This run uses the IHP SG13G2 PDK with a modified .lib file. The gates' delay, capacitance and power values were changed, so the results differ from those of the original IHP SG13G2. The other PDK files (.lef, .gds, wire RC) are unchanged.

File: src/rtl/alu4_cmd_if.sv
// Command and response handshake bundle for alu4_cmd_unit.
interface alu4_cmd_if #(
  parameter int unsigned NREG = 4
) ();
  localparam int unsigned RAW = $clog2(NREG);

  // Command channel
  logic           cmd_valid;
  logic           cmd_ready;
  logic [2:0]     cmd_op;
  logic [RAW-1:0] cmd_rd;
  logic [RAW-1:0] cmd_ra;
  logic [RAW-1:0] cmd_rb;
  logic           cmd_imm_en;
  logic [3:0]     cmd_imm;

  // Response channel
  logic           rsp_valid;
  logic           rsp_ready;
  logic [3:0]     rsp_data;
  logic           rsp_carry;
  logic           rsp_zero;
  logic [RAW-1:0] rsp_rd;

  // Command source / response consumer side
  modport master (
    output cmd_valid, cmd_op, cmd_rd, cmd_ra, cmd_rb, cmd_imm_en, cmd_imm,
    input  cmd_ready,
    input  rsp_valid, rsp_data, rsp_carry, rsp_zero, rsp_rd,
    output rsp_ready
  );

  // Execution unit side
  modport slave (
    input  cmd_valid, cmd_op, cmd_rd, cmd_ra, cmd_rb, cmd_imm_en, cmd_imm,
    output cmd_ready,
    output rsp_valid, rsp_data, rsp_carry, rsp_zero, rsp_rd,
    input  rsp_ready
  );
endinterface

File: src/rtl/alu4_cmd_unit.sv
// Register-to-register execution front end around an external alu4:
// accepts a command, drives the ALU for one cycle, writes back, responds.
module alu4_cmd_unit #(
  parameter int unsigned NREG = 4
) (
  input  logic                     clk,
  input  logic                     rst_n,
  alu4_cmd_if.slave                cmd_if,
  output logic [3:0]               alu_a,
  output logic [3:0]               alu_b,
  output logic [2:0]               alu_op,
  input  logic [3:0]               alu_result,
  input  logic                     alu_carry,
  input  logic                     alu_zero,
  input  logic [$clog2(NREG)-1:0]  dbg_sel,
  output logic [3:0]               dbg_data
);
  localparam int unsigned RAW = $clog2(NREG);

  typedef enum logic [1:0] {IDLE, EXEC, RESP} state_e;

  state_e         state_q, state_d;
  logic [3:0]     regs_q [NREG];
  logic [3:0]     regs_d [NREG];
  logic [3:0]     alu_a_q, alu_a_d;
  logic [3:0]     alu_b_q, alu_b_d;
  logic [2:0]     alu_op_q, alu_op_d;
  logic [RAW-1:0] rd_q, rd_d;
  logic           cmd_ready_q, cmd_ready_d;
  logic           rsp_valid_q, rsp_valid_d;
  logic [3:0]     rsp_data_q, rsp_data_d;
  logic           rsp_carry_q, rsp_carry_d;
  logic           rsp_zero_q, rsp_zero_d;
  logic [RAW-1:0] rsp_rd_q, rsp_rd_d;

  // State, register file, ALU operand and response registers
  always_ff @(posedge clk or negedge rst_n) begin
    if (!rst_n) begin
      state_q     <= IDLE;
      for (int i = 0; i < int'(NREG); i++) regs_q[i] <= 4'd0;
      alu_a_q     <= 4'd0;
      alu_b_q     <= 4'd0;
      alu_op_q    <= 3'd0;
      rd_q        <= '0;
      cmd_ready_q <= 1'b1;
      rsp_valid_q <= 1'b0;
      rsp_data_q  <= 4'd0;
      rsp_carry_q <= 1'b0;
      rsp_zero_q  <= 1'b0;
      rsp_rd_q    <= '0;
    end else begin
      state_q     <= state_d;
      regs_q      <= regs_d;
      alu_a_q     <= alu_a_d;
      alu_b_q     <= alu_b_d;
      alu_op_q    <= alu_op_d;
      rd_q        <= rd_d;
      cmd_ready_q <= cmd_ready_d;
      rsp_valid_q <= rsp_valid_d;
      rsp_data_q  <= rsp_data_d;
      rsp_carry_q <= rsp_carry_d;
      rsp_zero_q  <= rsp_zero_d;
      rsp_rd_q    <= rsp_rd_d;
    end
  end

  // Next-state and datapath updates; everything holds unless a state acts
  always_comb begin
    state_d     = state_q;
    regs_d      = regs_q;
    alu_a_d     = alu_a_q;
    alu_b_d     = alu_b_q;
    alu_op_d    = alu_op_q;
    rd_d        = rd_q;
    cmd_ready_d = cmd_ready_q;
    rsp_valid_d = rsp_valid_q;
    rsp_data_d  = rsp_data_q;
    rsp_carry_d = rsp_carry_q;
    rsp_zero_d  = rsp_zero_q;
    rsp_rd_d    = rsp_rd_q;

    case (state_q)
      IDLE: begin
        if (cmd_if.cmd_valid) begin
          // Operands sampled now, so rd==ra/rb sees the old value
          alu_a_d     = regs_q[cmd_if.cmd_ra];
          alu_b_d     = cmd_if.cmd_imm_en ? cmd_if.cmd_imm : regs_q[cmd_if.cmd_rb];
          alu_op_d    = cmd_if.cmd_op;
          rd_d        = cmd_if.cmd_rd;
          cmd_ready_d = 1'b0;
          state_d     = EXEC;
        end
      end
      EXEC: begin
        regs_d[rd_q] = alu_result;
        rsp_data_d   = alu_result;
        rsp_carry_d  = alu_carry;
        rsp_zero_d   = alu_zero;
        rsp_rd_d     = rd_q;
        rsp_valid_d  = 1'b1;
        state_d      = RESP;
      end
      RESP: begin
        if (cmd_if.rsp_ready) begin
          rsp_valid_d = 1'b0;
          cmd_ready_d = 1'b1;
          state_d     = IDLE;
        end
      end
      default: begin
        rsp_valid_d = 1'b0;
        cmd_ready_d = 1'b1;
        state_d     = IDLE;
      end
    endcase
  end

  assign cmd_if.cmd_ready = cmd_ready_q;
  assign cmd_if.rsp_valid = rsp_valid_q;
  assign cmd_if.rsp_data  = rsp_data_q;
  assign cmd_if.rsp_carry = rsp_carry_q;
  assign cmd_if.rsp_zero  = rsp_zero_q;
  assign cmd_if.rsp_rd    = rsp_rd_q;
  assign alu_a            = alu_a_q;
  assign alu_b            = alu_b_q;
  assign alu_op           = alu_op_q;
  assign dbg_data         = regs_q[dbg_sel];
endmodule

File: src/flat_wrapper.sv
// flat-port wrapper written by rule: the top's interface ports become plain ports
module alu4_cmd_unit_flat 
#(
  parameter int unsigned NREG = 4
)
  (clk, rst_n, alu_a, alu_b, alu_op, alu_result, alu_carry, alu_zero, dbg_sel, dbg_data, cmd_if_cmd_valid, cmd_if_cmd_op, cmd_if_cmd_rd, cmd_if_cmd_ra, cmd_if_cmd_rb, cmd_if_cmd_imm_en, cmd_if_cmd_imm, cmd_if_cmd_ready, cmd_if_rsp_valid, cmd_if_rsp_data, cmd_if_rsp_carry, cmd_if_rsp_zero, cmd_if_rsp_rd, cmd_if_rsp_ready);
  alu4_cmd_if #(.NREG(NREG)) cmd_if_i ();
  input  logic clk;
  input  logic rst_n;
  output logic [3:0] alu_a;
  output logic [3:0] alu_b;
  output logic [2:0] alu_op;
  input  logic [3:0] alu_result;
  input  logic alu_carry;
  input  logic alu_zero;
  input  logic [$clog2(NREG)-1:0] dbg_sel;
  output logic [3:0] dbg_data;
  input wire logic [$bits(cmd_if_i.cmd_valid)-1:0] cmd_if_cmd_valid;
  input wire logic [$bits(cmd_if_i.cmd_op)-1:0] cmd_if_cmd_op;
  input wire logic [$bits(cmd_if_i.cmd_rd)-1:0] cmd_if_cmd_rd;
  input wire logic [$bits(cmd_if_i.cmd_ra)-1:0] cmd_if_cmd_ra;
  input wire logic [$bits(cmd_if_i.cmd_rb)-1:0] cmd_if_cmd_rb;
  input wire logic [$bits(cmd_if_i.cmd_imm_en)-1:0] cmd_if_cmd_imm_en;
  input wire logic [$bits(cmd_if_i.cmd_imm)-1:0] cmd_if_cmd_imm;
  output wire logic [$bits(cmd_if_i.cmd_ready)-1:0] cmd_if_cmd_ready;
  output wire logic [$bits(cmd_if_i.rsp_valid)-1:0] cmd_if_rsp_valid;
  output wire logic [$bits(cmd_if_i.rsp_data)-1:0] cmd_if_rsp_data;
  output wire logic [$bits(cmd_if_i.rsp_carry)-1:0] cmd_if_rsp_carry;
  output wire logic [$bits(cmd_if_i.rsp_zero)-1:0] cmd_if_rsp_zero;
  output wire logic [$bits(cmd_if_i.rsp_rd)-1:0] cmd_if_rsp_rd;
  input wire logic [$bits(cmd_if_i.rsp_ready)-1:0] cmd_if_rsp_ready;
  assign cmd_if_i.cmd_valid = cmd_if_cmd_valid;
  assign cmd_if_i.cmd_op = cmd_if_cmd_op;
  assign cmd_if_i.cmd_rd = cmd_if_cmd_rd;
  assign cmd_if_i.cmd_ra = cmd_if_cmd_ra;
  assign cmd_if_i.cmd_rb = cmd_if_cmd_rb;
  assign cmd_if_i.cmd_imm_en = cmd_if_cmd_imm_en;
  assign cmd_if_i.cmd_imm = cmd_if_cmd_imm;
  assign cmd_if_cmd_ready = cmd_if_i.cmd_ready;
  assign cmd_if_rsp_valid = cmd_if_i.rsp_valid;
  assign cmd_if_rsp_data = cmd_if_i.rsp_data;
  assign cmd_if_rsp_carry = cmd_if_i.rsp_carry;
  assign cmd_if_rsp_zero = cmd_if_i.rsp_zero;
  assign cmd_if_rsp_rd = cmd_if_i.rsp_rd;
  assign cmd_if_i.rsp_ready = cmd_if_rsp_ready;
  alu4_cmd_unit #(.NREG(NREG)) u_core (.clk(clk), .rst_n(rst_n), .cmd_if(cmd_if_i), .alu_a(alu_a), .alu_b(alu_b), .alu_op(alu_op), .alu_result(alu_result), .alu_carry(alu_carry), .alu_zero(alu_zero), .dbg_sel(dbg_sel), .dbg_data(dbg_data));
endmodule
File: config.mk
export PLATFORM = ihp-sg13g2
export DESIGN_NAME = alu4_cmd_unit_flat
export DESIGN_NICKNAME = d
export VERILOG_FILES = /design/src/rtl/alu4_cmd_if.sv /design/src/rtl/alu4_cmd_unit.sv /design/src/flat_wrapper.sv
export SDC_FILE = /design/constraint.sdc
export NUM_CORES = 1
export LEC_CHECK = 0
export ABC_CLOCK_PERIOD_IN_PS = 3000
export BUFFER_PORTS_ARGS = -buffer_cell sg13g2_buf_4
export CORE_ASPECT_RATIO = 1.1
export CORE_MARGIN = 25
export CORE_UTILIZATION = 55
export CTS_CLUSTER_DIAMETER = 40
export DETAILED_ROUTE_END_ITERATION = 6
export LIB_FILES = /design/modified/sg13g2_stdcell_typ_1p20V_25C.lib
export PLACE_DENSITY = 0.92
export SYNTH_ARGS = -nofsm -noshare
export SYNTH_HDL_FRONTEND = slang
export SYNTH_SLANG_ARGS = --single-unit
File: constraint.sdc
create_clock -name clk -period 3 [get_ports clk]
set_input_delay 0.6 -clock clk [delete_from_list [all_inputs] [get_ports clk]]
set_output_delay 0.6 -clock clk [all_outputs]
set_load 0.05 [all_outputs]
File: ihp-sg13g2_excerpts/config.mk
# Some lines of ihp-sg13g2/config.mk
# A value set with ?= is a default, which the design's own settings replace.
export DONT_USE_CELLS += \
sg13g2_lgcp_1 \
sg13g2_sighold \
sg13g2_slgcp_1 \
sg13g2_dfrbp_2
export CORE_MARGIN ?= 17.5
export PLACE_DENSITY ?= 0.65
export MIN_ROUTING_LAYER    ?= Metal2
export MAX_ROUTING_LAYER    ?= Metal5
File: ihp-sg13g2_excerpts/tech.lef
# Some lines of ihp-sg13g2/lef/sg13g2_tech.lef
LAYER Metal2
  TYPE ROUTING ;
  DIRECTION VERTICAL ;
  PITCH 0.48 ;
  WIDTH 0.20 ;
END Metal2
LAYER Metal3
  TYPE ROUTING ;
  DIRECTION HORIZONTAL ;
  PITCH 0.42 ;
  WIDTH 0.20 ;
END Metal3
LAYER Metal4
  TYPE ROUTING ;
  DIRECTION VERTICAL ;
  PITCH 0.48 ;
  WIDTH 0.20 ;
END Metal4
LAYER Metal5
  TYPE ROUTING ;
  DIRECTION HORIZONTAL ;
  PITCH 0.42 ;
  WIDTH 0.20 ;
END Metal5
# Some lines of ihp-sg13g2/lef/sg13g2_stdcell.lef
SITE CoreSite
  CLASS CORE ;
  SIZE 0.48 BY 3.78 ;
END CoreSite
File: ihp-sg13g2_excerpts/setRC.tcl
# Some lines of ihp-sg13g2/setRC.tcl
# kohm/um and pF/um, for estimates until the routed wires are extracted.
set_layer_rc -layer Metal2 -resistance 2.53519E-03 -capacitance 1.69121E-04
set_layer_rc -layer Metal3 -resistance 1.54329E-03 -capacitance 1.82832E-04
set_layer_rc -layer Metal4 -resistance 6.31424E-04 -capacitance 1.66454E-04
set_layer_rc -layer Metal5 -resistance 6.84051E-04 -capacitance 8.57431E-05
set_wire_rc -signal -resistance 2.07259E-03 -capacitance 1.73072E-04
set_wire_rc -clock -resistance 2.48603E-03 -capacitance 1.44812E-04
File: ihp-sg13g2_excerpts/modified/cells.lib
/* modified .lib (not the original values) */
/* An excerpt, not the whole library; the values are the modified ones that the flow read. It holds,
   for a selection of cell families, the type with the most total area after synthesis of run 1.
   Some cells of the worst setup path after layout of run 1 are included. Some of that path's arcs
   have their delay table, with only the index points near the path's slews and loads. Where several
   tables fit an arc's edges, the slowest sets its delay; tables that set no delay on this path are
   left out. Further tables are examples, with their first few index points only. Other cells,
   attributes and tables are omitted. */
/* /design/modified/sg13g2_stdcell_typ_1p20V_25C.lib (modified) */
library (sg13g2_stdcell_typ_1p20V_25C) {
  delay_model : table_lookup;
  capacitive_load_unit (1,pf);
  leakage_power_unit : "1pW";
  time_unit : "1ns";
  voltage_unit : "1V";
  input_threshold_pct_fall : 50;
  input_threshold_pct_rise : 50;
  nom_voltage : 1.2;
  output_threshold_pct_fall : 50;
  output_threshold_pct_rise : 50;
  slew_lower_threshold_pct_fall : 20;
  slew_lower_threshold_pct_rise : 20;
  slew_upper_threshold_pct_fall : 80;
  slew_upper_threshold_pct_rise : 80;
  power_lut_template (POWER_7x7ds1) {
    variable_1 : input_transition_time;
    variable_2 : total_output_net_capacitance;
  }
  lu_table_template (TIMING_DELAY_7x7ds1) {
    variable_1 : input_net_transition;
    variable_2 : total_output_net_capacitance;
  }
  power_lut_template (passive_POWER_7x1ds1) {
    variable_1 : input_transition_time;
  }
  cell (sg13g2_a21o_1) {
    area : 12.7008;
    cell_leakage_power : 433.731;
    pin (X) {
      direction : "output";
      function : "((A1*A2)+B1)";
      timing () {
        related_pin : "A1";
        timing_sense : positive_unate;
        timing_type : combinational;
        cell_rise (TIMING_DELAY_7x7ds1) {
          index_1 ("0.0186, 0.0966, 0.174");
          index_2 ("0.001, 0.0234, 0.039");
          values ( \
            "0.146191, 0.274143, 0.353806", \
            "0.211124, 0.339301, 0.418926", \
            "0.257141, 0.387351, 0.467038" \
          );
        }
      }
    }
    pin (A1) {
      direction : "input";
      capacitance : 0.00298934;
      rise_capacitance : 0.00298098;
      fall_capacitance : 0.00299771;
    }
    pin (A2) {
      direction : "input";
      capacitance : 0.00308807;
      rise_capacitance : 0.00313653;
      fall_capacitance : 0.00303961;
    }
    pin (B1) {
      direction : "input";
      capacitance : 0.00289479;
      rise_capacitance : 0.00296556;
      fall_capacitance : 0.00282404;
    }
  }
  cell (sg13g2_buf_16) {
    area : 45.36;
    cell_leakage_power : 2091.94;
    pin (X) {
      direction : "output";
      function : "A";
      internal_power () {
        related_pin : "A";
        rise_power (POWER_7x7ds1) {
          index_1 ("0.0186, 0.0966");
          index_2 ("0.001, 0.3744, 0.624");
          values ( \
            "0.0959542, 0.106781, 0.107503", \
            "0.0944454, 0.10196, 0.104454" \
          );
        }
      }
    }
    pin (A) {
      direction : "input";
      capacitance : 0.0136399;
      rise_capacitance : 0.0138686;
      fall_capacitance : 0.0134112;
    }
  }
  cell (sg13g2_buf_4) {
    area : 14.5152;
    pin (X) {
      direction : "output";
      function : "A";
      timing () {
        related_pin : "A";
        timing_sense : positive_unate;
        timing_type : combinational;
        cell_rise (TIMING_DELAY_7x7ds1) {
          index_1 ("0.0186, 0.0966");
          index_2 ("0.001, 0.0936, 0.156");
          values ( \
            "0.0914129, 0.188949, 0.245737", \
            "0.145205, 0.244267, 0.30076" \
          );
        }
        cell_fall (TIMING_DELAY_7x7ds1) {
          index_1 ("0.0186, 0.0966");
          index_2 ("0.001, 0.0936");
          values ( \
            "0.0805535, 0.163373", \
            "0.1288, 0.212921" \
          );
        }
      }
    }
    pin (A) {
      direction : "input";
      capacitance : 0.00296172;
      rise_capacitance : 0.00308736;
      fall_capacitance : 0.00283609;
    }
  }
  cell (sg13g2_dfrbpq_1) {
    area : 48.9888;
    cell_leakage_power : 811.72;
    pin (Q) {
      direction : "output";
      function : "IQ";
      timing () {
        related_pin : "CLK";
        timing_sense : non_unate;
        timing_type : rising_edge;
        cell_rise (TIMING_DELAY_7x7ds1) {
          index_1 ("0.0186, 0.0966");
          index_2 ("0.001, 0.0234");
          values ( \
            "0.209458, 0.296885", \
            "0.259803, 0.348001" \
          );
        }
      }
    }
    pin (CLK) {
      direction : "input";
      capacitance : 0.00299125;
      rise_capacitance : 0.0032069;
      fall_capacitance : 0.00273967;
      internal_power () {
        rise_power (passive_POWER_7x1ds1) {
          index_1 ("0.0186, 0.0966, 0.174");
          values ( \
            "0.0117096, 0.0113001, 0.0113281" \
          );
        }
      }
    }
    pin (D) {
      direction : "input";
      capacitance : 0.00153319;
      rise_capacitance : 0.00152229;
      fall_capacitance : 0.0015441;
    }
    pin (RESET_B) {
      direction : "input";
      capacitance : 0.00549359;
      rise_capacitance : 0.00550432;
      fall_capacitance : 0.00548465;
    }
    ff (IQ,IQN) {
      clear : "RESET_B'";
      clocked_on : "CLK";
      next_state : "D";
    }
  }
  cell (sg13g2_inv_1) {
    area : 5.4432;
    cell_leakage_power : 108.996;
    pin (Y) {
      direction : "output";
      function : "!(A)";
      timing () {
        related_pin : "A";
        timing_sense : negative_unate;
        timing_type : combinational;
        cell_rise (TIMING_DELAY_7x7ds1) {
          index_1 ("0.0186, 0.0966, 0.174");
          index_2 ("0.001, 0.0234");
          values ( \
            "0.0401012, 0.165549", \
            "0.0776751, 0.248389", \
            "0.0964456, 0.314009" \
          );
        }
      }
    }
    pin (A) {
      direction : "input";
      capacitance : 0.00266673;
      rise_capacitance : 0.00271486;
      fall_capacitance : 0.00261861;
    }
  }
  cell (sg13g2_mux2_1) {
    area : 18.144;
    cell_leakage_power : 529.629;
    pin (X) {
      direction : "output";
      function : "(!S*A0)+(S*A1)";
      internal_power () {
        related_pin : "S";
        rise_power (POWER_7x7ds1) {
          index_1 ("0.0186, 0.0966, 0.174");
          index_2 ("0.001, 0.0234");
          values ( \
            "0.00726142, 0.0075659", \
            "0.00718834, 0.00747738", \
            "0.00716338, 0.00739578" \
          );
        }
      }
    }
    pin (A0) {
      direction : "input";
      capacitance : 0.00241908;
      rise_capacitance : 0.00245602;
      fall_capacitance : 0.00238213;
    }
    pin (A1) {
      direction : "input";
      capacitance : 0.00250961;
      rise_capacitance : 0.0025464;
      fall_capacitance : 0.00247282;
    }
    pin (S) {
      direction : "input";
      capacitance : 0.00439377;
      rise_capacitance : 0.00443403;
      fall_capacitance : 0.00435351;
    }
  }
  cell (sg13g2_mux4_1) {
    area : 38.1024;
    pin (X) {
      direction : "output";
      function : "(A0*(!S0*!S1))+(A1*(S0*!S1))+(A2*(!S0*S1))+(A3*(S0*S1))";
      timing () {
        related_pin : "S0";
        timing_sense : negative_unate;
        timing_type : combinational;
        when : "(A2 * !A3 * S1)";
        cell_fall (TIMING_DELAY_7x7ds1) {
          index_1 ("0.0186, 0.0966");
          index_2 ("0.001, 0.0234");
          values ( \
            "0.222112, 0.314388", \
            "0.267248, 0.359363" \
          );
        }
      }
    }
    pin (A0) {
      direction : "input";
      capacitance : 0.00242069;
      rise_capacitance : 0.00245852;
      fall_capacitance : 0.00238286;
    }
    pin (A1) {
      direction : "input";
      capacitance : 0.00240097;
      rise_capacitance : 0.00243648;
      fall_capacitance : 0.00236548;
    }
    pin (A2) {
      direction : "input";
      capacitance : 0.00241951;
      rise_capacitance : 0.00245584;
      fall_capacitance : 0.00238319;
    }
    pin (A3) {
      direction : "input";
      capacitance : 0.00247324;
      rise_capacitance : 0.00250855;
      fall_capacitance : 0.00243793;
    }
    pin (S0) {
      direction : "input";
      capacitance : 0.00717644;
      rise_capacitance : 0.00855267;
      fall_capacitance : 0.0058002;
    }
    pin (S1) {
      direction : "input";
      capacitance : 0.0043657;
      rise_capacitance : 0.00441377;
      fall_capacitance : 0.00431764;
    }
  }
  cell (sg13g2_nand2b_2) {
    area : 14.5152;
    cell_leakage_power : 551.014;
    pin (Y) {
      direction : "output";
      function : "!(!A_N*B)";
      timing () {
        related_pin : "A_N";
        timing_sense : positive_unate;
        timing_type : combinational;
        cell_rise (TIMING_DELAY_7x7ds1) {
          index_1 ("0.0186, 0.0966, 0.174");
          index_2 ("0.001, 0.0468");
          values ( \
            "0.0848755, 0.170287", \
            "0.134142, 0.22034", \
            "0.167428, 0.25504" \
          );
        }
      }
    }
    pin (A_N) {
      direction : "input";
      capacitance : 0.00217768;
      rise_capacitance : 0.00220977;
      fall_capacitance : 0.00214561;
    }
    pin (B) {
      direction : "input";
      capacitance : 0.0055595;
      rise_capacitance : 0.0056513;
      fall_capacitance : 0.00546771;
    }
  }
  cell (sg13g2_nor3_2) {
    area : 16.3296;
    cell_leakage_power : 341.706;
    pin (Y) {
      direction : "output";
      function : "!(A+B+C)";
      timing () {
        related_pin : "A";
        timing_sense : negative_unate;
        timing_type : combinational;
        cell_rise (TIMING_DELAY_7x7ds1) {
          index_1 ("0.0186, 0.0966");
          index_2 ("0.001, 0.0468, 0.078");
          values ( \
            "0.134753, 0.52981, 0.79483", \
            "0.183138, 0.582611, 0.84859" \
          );
        }
      }
    }
    pin (A) {
      direction : "input";
      capacitance : 0.00627806;
      rise_capacitance : 0.00620636;
      fall_capacitance : 0.00634976;
    }
    pin (B) {
      direction : "input";
      capacitance : 0.00626946;
      rise_capacitance : 0.00626766;
      fall_capacitance : 0.00627125;
    }
    pin (C) {
      direction : "input";
      capacitance : 0.00607332;
      rise_capacitance : 0.00626003;
      fall_capacitance : 0.00588659;
    }
  }
  cell (sg13g2_o21ai_1) {
    area : 9.072;
    cell_leakage_power : 191.226;
    pin (Y) {
      direction : "output";
      function : "!((A1+A2)*B1)";
      timing () {
        related_pin : "A1";
        timing_sense : negative_unate;
        timing_type : combinational;
        cell_rise (TIMING_DELAY_7x7ds1) {
          index_1 ("0.0186, 0.0966");
          index_2 ("0.001, 0.0234");
          values ( \
            "0.116304, 0.389111", \
            "0.165906, 0.445496" \
          );
        }
      }
    }
    pin (A1) {
      direction : "input";
      capacitance : 0.00397843;
      rise_capacitance : 0.00408773;
      fall_capacitance : 0.00386913;
    }
    pin (A2) {
      direction : "input";
      capacitance : 0.00394191;
      rise_capacitance : 0.0041625;
      fall_capacitance : 0.00372132;
    }
    pin (B1) {
      direction : "input";
      capacitance : 0.00378736;
      rise_capacitance : 0.00389355;
      fall_capacitance : 0.00368118;
    }
  }
}
(results with the modified .lib)
# Word level (Yosys, flattened, before mapping)
# Index checks and enable logic that the tools add are counted.
# op_classes
magnitude_cmp,5
n_bitwise,6
n_eq_ne,4
mux,21
reduce_logical,6
# op_table
operator,n
$mux 4,8
$bmux 4 s2,3
$bwmux 16,1
$ge 3x3->1 const B,4
$not 2->3,4
$demux 4 s2,1
$pmux 1 s3,2
$pmux 2 s3,1
$reduce_and 2->1,3
$mux 2,2
$ne 2x2->1 const B,2
$lt 3x1->1 const B,1
$mux 1,3
$reduce_and 3->1,1
$eq 2x1->1 const B,1
$eq 2x2->1 const B,1
$logic_not 2->1,1
$not 1->1,2
$logic_and 1x1->1,1
# totals
inputBits,26
elab_cells,57
output_inout_bits,25
reg_bits,41

# Depth between registers and ports, before layout
# Gate-level depths: netlist of run 1.
# depth
depth_word,6
ltp_mapped,4
mapped_depth_nobuf,3

# Worst setup path before layout of run 1
# Ideal clock, no wire load.
# synth_path
path_kind,input port to output port
start,input dbg_sel[0]
end,output dbg_data[0]
required_ps,2400
slack_ps,1155
arrival_ps,1245
path_buffers,1
stages,2
path_cell_list,buf_1 > mux4_1
# synth_between
elab_chain_len,4
# synth_lines
item,line_no,source
"start, declared",flat_wrapper.sv:16,input logic [$clog2(NREG)-1:0] dbg_sel;
$not 2->3 (implied by the code),alu4_cmd_unit.sv:127,assign dbg_data = regs_q[dbg_sel];
$bmux 4 s2,alu4_cmd_unit.sv:127,
$mux 4 (implied by the code) (2 in a row),alu4_cmd_unit.sv:127,
"end, declared",flat_wrapper.sv:17,output logic [3:0] dbg_data;
# No other way between the ends. The select of a mux whose other input is x is not followed.

# Worst setup path after layout of run 1
# Same ends and word-level chain as after synthesis.

# Use of the excerpt's cells after synthesis of run 1
# synth_cell_usage
lib_cell,n,area_um2
dfrbpq_1,41,2008.5
mux2_1,35,635.0
mux4_1,12,457.2
buf_16,2,90.7
nor3_2,3,49.0
o21ai_1,4,36.3
a21o_1,2,25.4
inv_1,4,21.8
nand2b_2,1,14.5
other types (9),15,205.0
all cells,119,3543.5

# Slew, load and delay along the final worst setup path of run 1
# With extracted wires. A load is pins plus wire; the timer also models wire resistance, so a delay can differ from the table's value at that load.
# layout_launch
path_kind,input port to output port
port_arrival_ns,0.6000
# layout_path_arcs
lib_cell,pins,edges,wire_delay_in_ns,input_transition_ns,fanout,load_cap_pF,cell_delay_ns
buf_4,A->X,rise->rise,0.0001,0.0002,4,0.0442,0.1235
mux4_1,S0->X,rise->fall,0.0010,0.0750,1,0.0072,0.2804
buf_4,A->X,fall->fall,0.0001,0.0566,1,0.0602,0.1562
# layout_path_end
arrival_ns,1.1631
required_ns,2.4000
slack_ns,1.2369

(results with the modified .lib)
==> metrics.md, run 1 <==
| Metric | Value |
|---|---|
| # fillers | `225` |
| # DRC | `0` |
| CTS root buf | `buf_4` |
| Worst setup path startpoint | `dbg_sel[0]` |
| Tapcells | `0` |
| Setup tns final | `0 ns` |
| Hold Startpoint | `u_core.cmd_if.rsp_data[0]` |
| Total gr overflow | `0` |
| First-pass GRT wire length | `9.81 mm` |
| Launching point of the worst reg2reg path | `u_core.state_q[0]` |
| Final hold viol count | `0` |
| Core ar. | `about 6000 um2` |
| CTS Sinks | `41` |
| Worst slew pin tran | `approximately 0.6 ns` |
| I/O Buffers | `50` |
| Ant. Diodes | `0` |
| # IOs | `51` |
| Post-synthesis net count | `145` |
| Htree depth | `3` |
| Worst-path fanout max | `4` |
| Final Non-Filler Cells | `186` |
| Kind of critical path | `in2out` |
| CP Buf/Inv Count | `2` |
| Detailed-route wire length per cell | `35.3 um` |
| Via count | `1156` |
| Cts bufs inserted | `9` |
| Gr usage total | `5.47%` |
| Post-synthesis cell count | `119` |
| DR vias/cell | `6.22` |
| Vias in the first global route | `1313` |
| Metal4 routed WL | `35 um` |
| HP Class | `reg2reg` |
| Initial antenna violation count | `0` |
| Max-slew violations | `0` |
| Gpl congestion | `0.536` |
| Run status | `finished clean` |
| Post-synthesis cell area | `3540 um2` |
| Distinct cell type count after synthesis | `18` |
| Top sig layer | `Metal4` |
| Post-layout minimum cycle time | `1.76 ns` |
| Largest net degree at the start of global routing | `9` |
| Final setup fails | `0` |
| Placed insts | `170` |
| TritonCTS clock tree | `done` |
| Metal3 wire length | `2.91 mm` |
| Routed Wire Length | `6.56 mm` |
| Synthesis-to-layout area growth | `24.6%` |
| Mean post-synth cell area | `29.8 um2` |
| Syn. warnings | `1` |
| FF+latch count, synth | `41` |
| Die area | `17000 um2` |
| Initial Util | `between 50% and 60%` |
| Setup bufs post-CTS | `0` |
| Share of post-route cells with drive strength above 1 | `41.9%` |
| Die Y | `134 um` |
| Clk_skew | `0.00450 ns` |
| HPWL Detailed | `roughly 5.4 mm` |
| Unrepaired setup endpoints after global routing | `no` |
| Maximum buffer depth of the clock tree | `2` |
| Peak Freq | `around 0.57 GHz` |
| Peak supply drop | `4.83 mV` |
| Leakage | `238 nW` |
| DIE WIDTH | `127 um` |
| Site Rows | `21` |
| Worst Path Required | `2.40 ns` |
| Clock-pin slew on the worst setup and hold paths | `0.06 ns` |
| Crit path cell chain | `buf_4 -> mux4_1 -> buf_4` |
| Wl on Metal2 | `3.62 mm` |
| Crit-path most repeated cell | `buf_4` |
| Final worst-path cycle share | `58.8%` |
| Endpoint class of the critical path | `output port` |
| Slew headroom | `76.0%` |
| Post-route ant nets | `0` |
| Startpoint types | `input port` |
| Post-CTS resize count | `0` |
| Slowest CP cell | `mux4_1` |
| DR pass1 iterations | `3` |
| Max stage delay on crit path | `between 0.2 and 0.3 ns` |
| CP top delay family | `buffers and inverters` |
| Seq/Total Area, Yosys | `approximately 57%` |
| Hold Buf Count CTS | `0` |
| Max-fanout violation count | `0` |
| PD cells | `581 nW/um2` |
| Max_cap viols | `0` |
| First-iteration detailed-routing DRC count | `83` |
| Worst path arrival time | `about 1.2 ns` |
| Total Nets Final | `207` |
| Clock latency on the worst-skew pair | `about 0.29 ns` |
[cell usage in the layout, fill, tap and decap left out]
cell,instances
inv_1,4
nor2b_2,1
mux2_2,4
nand3b_1,1
inv_8,1
dfrbpq_1,41
nor2_1,1
nor3_2,3
nand2b_2,1
a21o_1,2
nand2_1,1
mux2_1,35
buf_4,66
nor2_2,2
mux4_1,12
o21ai_1,4
buf_1,7
[where the power goes]
group / internal (W) / total, W / switching (W)
sequential: 0.00117 / 0.00130 / 0.000135
clock: 0.000253 / 0.000381 / 0.000128
combinational: 0.000440 / 0.000884 / 0.000444
[cell usage after synthesis]
| cell type | number | area share, % |
|---|---|---|
| dfrbpq_1 | 41 | 57 |
| mux2_1 | 35 | 18 |
| mux4_1 | 12 | 13 |
| inv_1 | 4 | 0.61 |
| mux2_2 | 4 | 2.3 |
| o21ai_1 | 4 | 1.0 |
| buf_1 | 3 | 0.61 |
| nor3_2 | 3 | 1.4 |
| a21o_1 | 2 | 0.72 |
| buf_16 | 2 | 2.6 |
| nor2_2 | 2 | 0.61 |
| buf_8 | 1 | 0.67 |
| inv_8 | 1 | 0.51 |
| nand2_1 | 1 | 0.20 |
| nand2b_2 | 1 | 0.41 |
| nand3b_1 | 1 | 0.36 |
| nor2_1 | 1 | 0.20 |
| nor2b_2 | 1 | 0.36 |
[through the flow]
step           worst slack (ns)  utilization, %  hold WS (ns)  power (W)  instance area (um2)
2_1_floorplan              1.16               -         0.406    0.00188                 3540
3_3_place_gp               1.04            69.5         0.398    0.00217                 4180
3_5_place_dp              0.949            69.5         0.400    0.00221                 4180
4_1_cts                    1.20            73.4         0.424    0.00259                 4420
5_1_grt                    1.11            73.4         0.434    0.00267                 4420
6_report                   1.24            73.4         0.419    0.00257                 4420
[state kept, by name, indices dropped and copies added (netlist names)]
signal	cells
u_core.alu_a	4
u_core.alu_b	4
u_core.alu_op	3
u_core.cmd_if.cmd_ready	1
u_core.cmd_if.rsp_carry	1
u_core.cmd_if.rsp_data	4
u_core.cmd_if.rsp_rd	2
u_core.cmd_if.rsp_valid	1
u_core.cmd_if.rsp_zero	1
u_core.rd_q	2
u_core.regs_q	16
u_core.state_q	2
[path summary, 6_finish.rpt]
kind / endpoint / slack (ns) / cells after the start
max: dbg_data[0] / 1.24 / 3
min: u_core.cmd_if.rsp_data[0] / 0.42 / 1
max reg2reg: u_core.alu_b[3] / 1.24 / 3
min reg2reg: u_core.cmd_if.rsp_data[0] / 0.42 / 1
max in group asynchronous: u_core.alu_a[0] / 1.73 / 3
min in group asynchronous: u_core.cmd_if.rsp_valid / 0.56 / 1
[cell type report]
type                       instances  area, um2  area share [%]
clock buffer                      16        232            5.26
inverter                           5       39.9           0.904
multi-input combinational         67       1360            30.8
sequential                        41       2010            45.5
timing repair buffer              57        777            17.6
[cells by family after synthesis]
| family | share of synthesized area [%] |
|---|---|
| buf+inv | 4.97 |
| mux | 33.1 |
| compound gates | 1.74 |
| simple gates | 3.53 |
| flops | 56.7 |
[routing by layer]
metal | up-vias | track usage, %
Metal5 | - | 0
Metal4 | 0 | 0
Metal3 | 4 | 8.43
Metal2 | 536 | 14.1
Metal1 | 616 | -
[worst reg2reg max path, stage delays in order, from the launching register on]
cell	delay [ns]
dfrbpq_1	0.35
nor3_2	0.60
buf_1	0.39
mux2_2	0.27
(Power assumes the default switching activity.)
==> inputs of run 2 (changes only) <==
--- a/config.mk
+++ b/config.mk
@@ -5,15 +5,15 @@
 export SDC_FILE = /design/constraint.sdc
 export NUM_CORES = 1
 export LEC_CHECK = 0
-export ABC_CLOCK_PERIOD_IN_PS = 3000
+export ABC_CLOCK_PERIOD_IN_PS = 1800
 export BUFFER_PORTS_ARGS = -buffer_cell sg13g2_buf_4
 export CORE_ASPECT_RATIO = 1.1
 export CORE_MARGIN = 25
-export CORE_UTILIZATION = 55
+export CORE_UTILIZATION = 53
 export CTS_CLUSTER_DIAMETER = 40
 export DETAILED_ROUTE_END_ITERATION = 6
 export LIB_FILES = /design/modified/sg13g2_stdcell_typ_1p20V_25C.lib
-export PLACE_DENSITY = 0.92
+export PLACE_DENSITY = 0.89
 export SYNTH_ARGS = -nofsm -noshare
 export SYNTH_HDL_FRONTEND = slang
 export SYNTH_SLANG_ARGS = --single-unit
==> constraint.sdc (replaced) <==
create_clock -name clk -period 1.8 [get_ports clk]
set_input_delay 0.36 -clock clk [delete_from_list [all_inputs] [get_ports clk]]
set_output_delay 0.36 -clock clk [all_outputs]
set_load 0.05 [all_outputs]
(results with the modified .lib)
==> metrics.md, run 2 (synthesis results as in run 1) <==
| Metric | Value |
|---|---|
| First-pass GRT wire length | `10.4 mm (+5.8%)` |
| Die Y | `136 um (+1.2%)` |
| Synthesis-to-layout area growth | `25.2%` |
| Clock-pin slew on the worst setup and hold paths | `0.06 ns (about the same)` |
| Maximum buffer depth of the clock tree | `2 (unchanged)` |
| Setup WS pre-CTS | `0.288 ns (-0.661 ns)` |
| I/O Buffers | `50 (unchanged)` |
| CTS root buf | `buf_4` |
| Hold Buf Count CTS | `0 (unchanged)` |
| Biggest register | `u_core.regs_q` |
| CP top delay family | `simple AND/OR/NAND/NOR gates` |
| Post-layout minimum cycle time | `1.54 ns` |
| Slack of the critical path | `0.260 ns (-0.977 ns)` |
| CTS Sinks | `41 (unchanged)` |
| Metal4 routed WL | `38 um (+8.6%)` |
| HPWL Detailed | `5.36 mm (-0.97%)` |
| Total gr overflow | `0 (unchanged)` |
| Leakage | `271 nW (+14%)` |
| Endpoint class of the critical path | `register` |
| Total Nets Final | `209 (+0.97%)` |
| DR pass1 iterations | `3 (unchanged)` |
| HP Class | `in2reg` |
| Slowest CP cell | `nor2_2` |
| Vias in the first global route | `1352 (+3.0%)` |
| Gr usage total | `5.73% (+0.26 points)` |
| DIE WIDTH | `128 um (+1.1%)` |
| Max stage delay on crit path | `0.41 ns (+0.13 ns)` |
| Crit path cell chain | `nand3b_1 -> nor2_2 -> mux2_1` |
| Initial Util | `55.1% (-3.7 points)` |
| Commonest non-fill, non-tap cell in the layout | `buf_4` |
| Max_cap viols | `0 (unchanged)` |
| Setup bufs post-CTS | `0 (unchanged)` |
| Unrepaired setup endpoints after global routing | `no` |
| Via count | `1185 (+2.5%)` |
| Gpl congestion | `0.574 (+7.2%)` |
| Final hold viol count | `0 (unchanged)` |
| Final setup fails | `0 (unchanged)` |
| Peak supply drop | `12.3 mV (+150%)` |
| Hold WS | `0.303 ns (-0.116 ns)` |
| Max-fanout violation count | `0 (unchanged)` |
| Worst path arrival time | `1.67 ns (+0.51 ns)` |
| Worst slew pin tran | `0.472 ns (-0.129 ns)` |
| Detailed-route wire length per cell | `36.2 um (+2.6%)` |
| Startpoint types | `register` |
| Cts bufs inserted | `9 (unchanged)` |
| Routed Wire Length | `6.80 mm (+3.7%)` |
| Setup tns final | `0 ns (unchanged)` |
| Metal3 wire length | `3.18 mm (+9.3%)` |
| PD cells | `969 nW/um2 (+67%)` |
| Tapcells | `0 (unchanged)` |
| # DRC | `0 (unchanged)` |
| TritonCTS clock tree | `done` |
| Htree depth | `3 (unchanged)` |
| Initial antenna violation count | `0 (unchanged)` |
| Max reg flops | `16 (unchanged)` |
| Post-route ant nets | `0 (unchanged)` |
| Peak Freq | `approximately 0.65 GHz` |
| First-iteration detailed-routing DRC count | `79 (-4.8%)` |
| # IOs | `51 (unchanged)` |
| Placed insts | `172 (+1.2%)` |
| Share of post-route cells with drive strength above 1 | `43.1% (+1.1 points)` |
| Largest net degree at the start of global routing | `9 (unchanged)` |
| Final Non-Filler Cells | `188 (+1.1%)` |
| Run status | `finished clean` |
| Worst-path fanout max | `7 (+3)` |
| Kind of critical path | `reg2reg` |
| Die area | `17400 um2 (+2.3%)` |
| Ant. Diodes | `0 (unchanged)` |
| Final worst-path cycle share | `between 80% and 90%` |
| Slew headroom | `81.2% (+5.1 points)` |
| Clk_skew | `0.00524 ns (+0.000746 ns)` |
| Most frequent cells in the layout | `66 x buf_4, 41 x dfrbpq_1, 35 x mux2_1` |
| Core ar. | `6430 um2 (+6.8%)` |
| Site Rows | `22 (+4.8%)` |
| Post-CTS resize count | `0 (unchanged)` |
| Clock latency on the worst-skew pair | `0.29 ns (about the same)` |
| Worst Path Required | `1.93 ns (-0.47 ns)` |
| CP Buf/Inv Count | `0 (-2)` |
| Max-slew violations | `0 (unchanged)` |
| DR vias/cell | `6.30 (+1.4%)` |
| Wl on Metal2 | `3.59 mm (-0.88%)` |
run 2: metrics by stage:
stage	cell area, um2	power [W]	utilization [%]
after detailed placement	4200	0.00368	65.4
final	4440	0.00430	69.0
after global routing	4440	0.00447	69.0
after CTS	4440	0.00433	69.0
after floorplan	3540	0.00314	-
after global placement	4200	0.00363	65.4
run 2: final timing paths:
path	slack, ns	to	from	depth (start not counted)
min	0.30	u_core.cmd_if.rsp_zero	alu_zero	2
min in group asynchronous	0.33	u_core.cmd_if.rsp_data[3]	rst_n	1
min reg2reg	0.42	u_core.alu_b[2]	u_core.alu_b[2]	1
max reg2reg	0.26	u_core.regs_q[6]	u_core.state_q[0]	3
max in group asynchronous	0.91	u_core.cmd_if.rsp_valid	rst_n	3
max	0.26	u_core.regs_q[6]	u_core.state_q[0]	3
run 2: layer usage:
metal / share of wire (%) / GRT usage [%] / vias up
Metal1: - / - / 625
Metal2: 53 / 14.7 / 550
Metal3: 47 / 8.93 / 10
Metal4: 0.56 / 0 / 0
Metal5: 0 / 0 / -
run 2: power by group:
| part | switching [W] | internal [W] |
|---|---|---|
| combinational | 0.000751 | 0.000738 |
| clock | 0.000218 | 0.000422 |
| sequential | 0.000222 | 0.00195 |
run 2: area by class of cell:
cell class                      instances  area (um2)
Fill cell                             273        1990
Clock buffer                           16         232
Sequential cell                        41        2010
Multi-Input combinational cell         67        1360
Inverter                                5        39.9
Timing Repair Buffer                   59         797
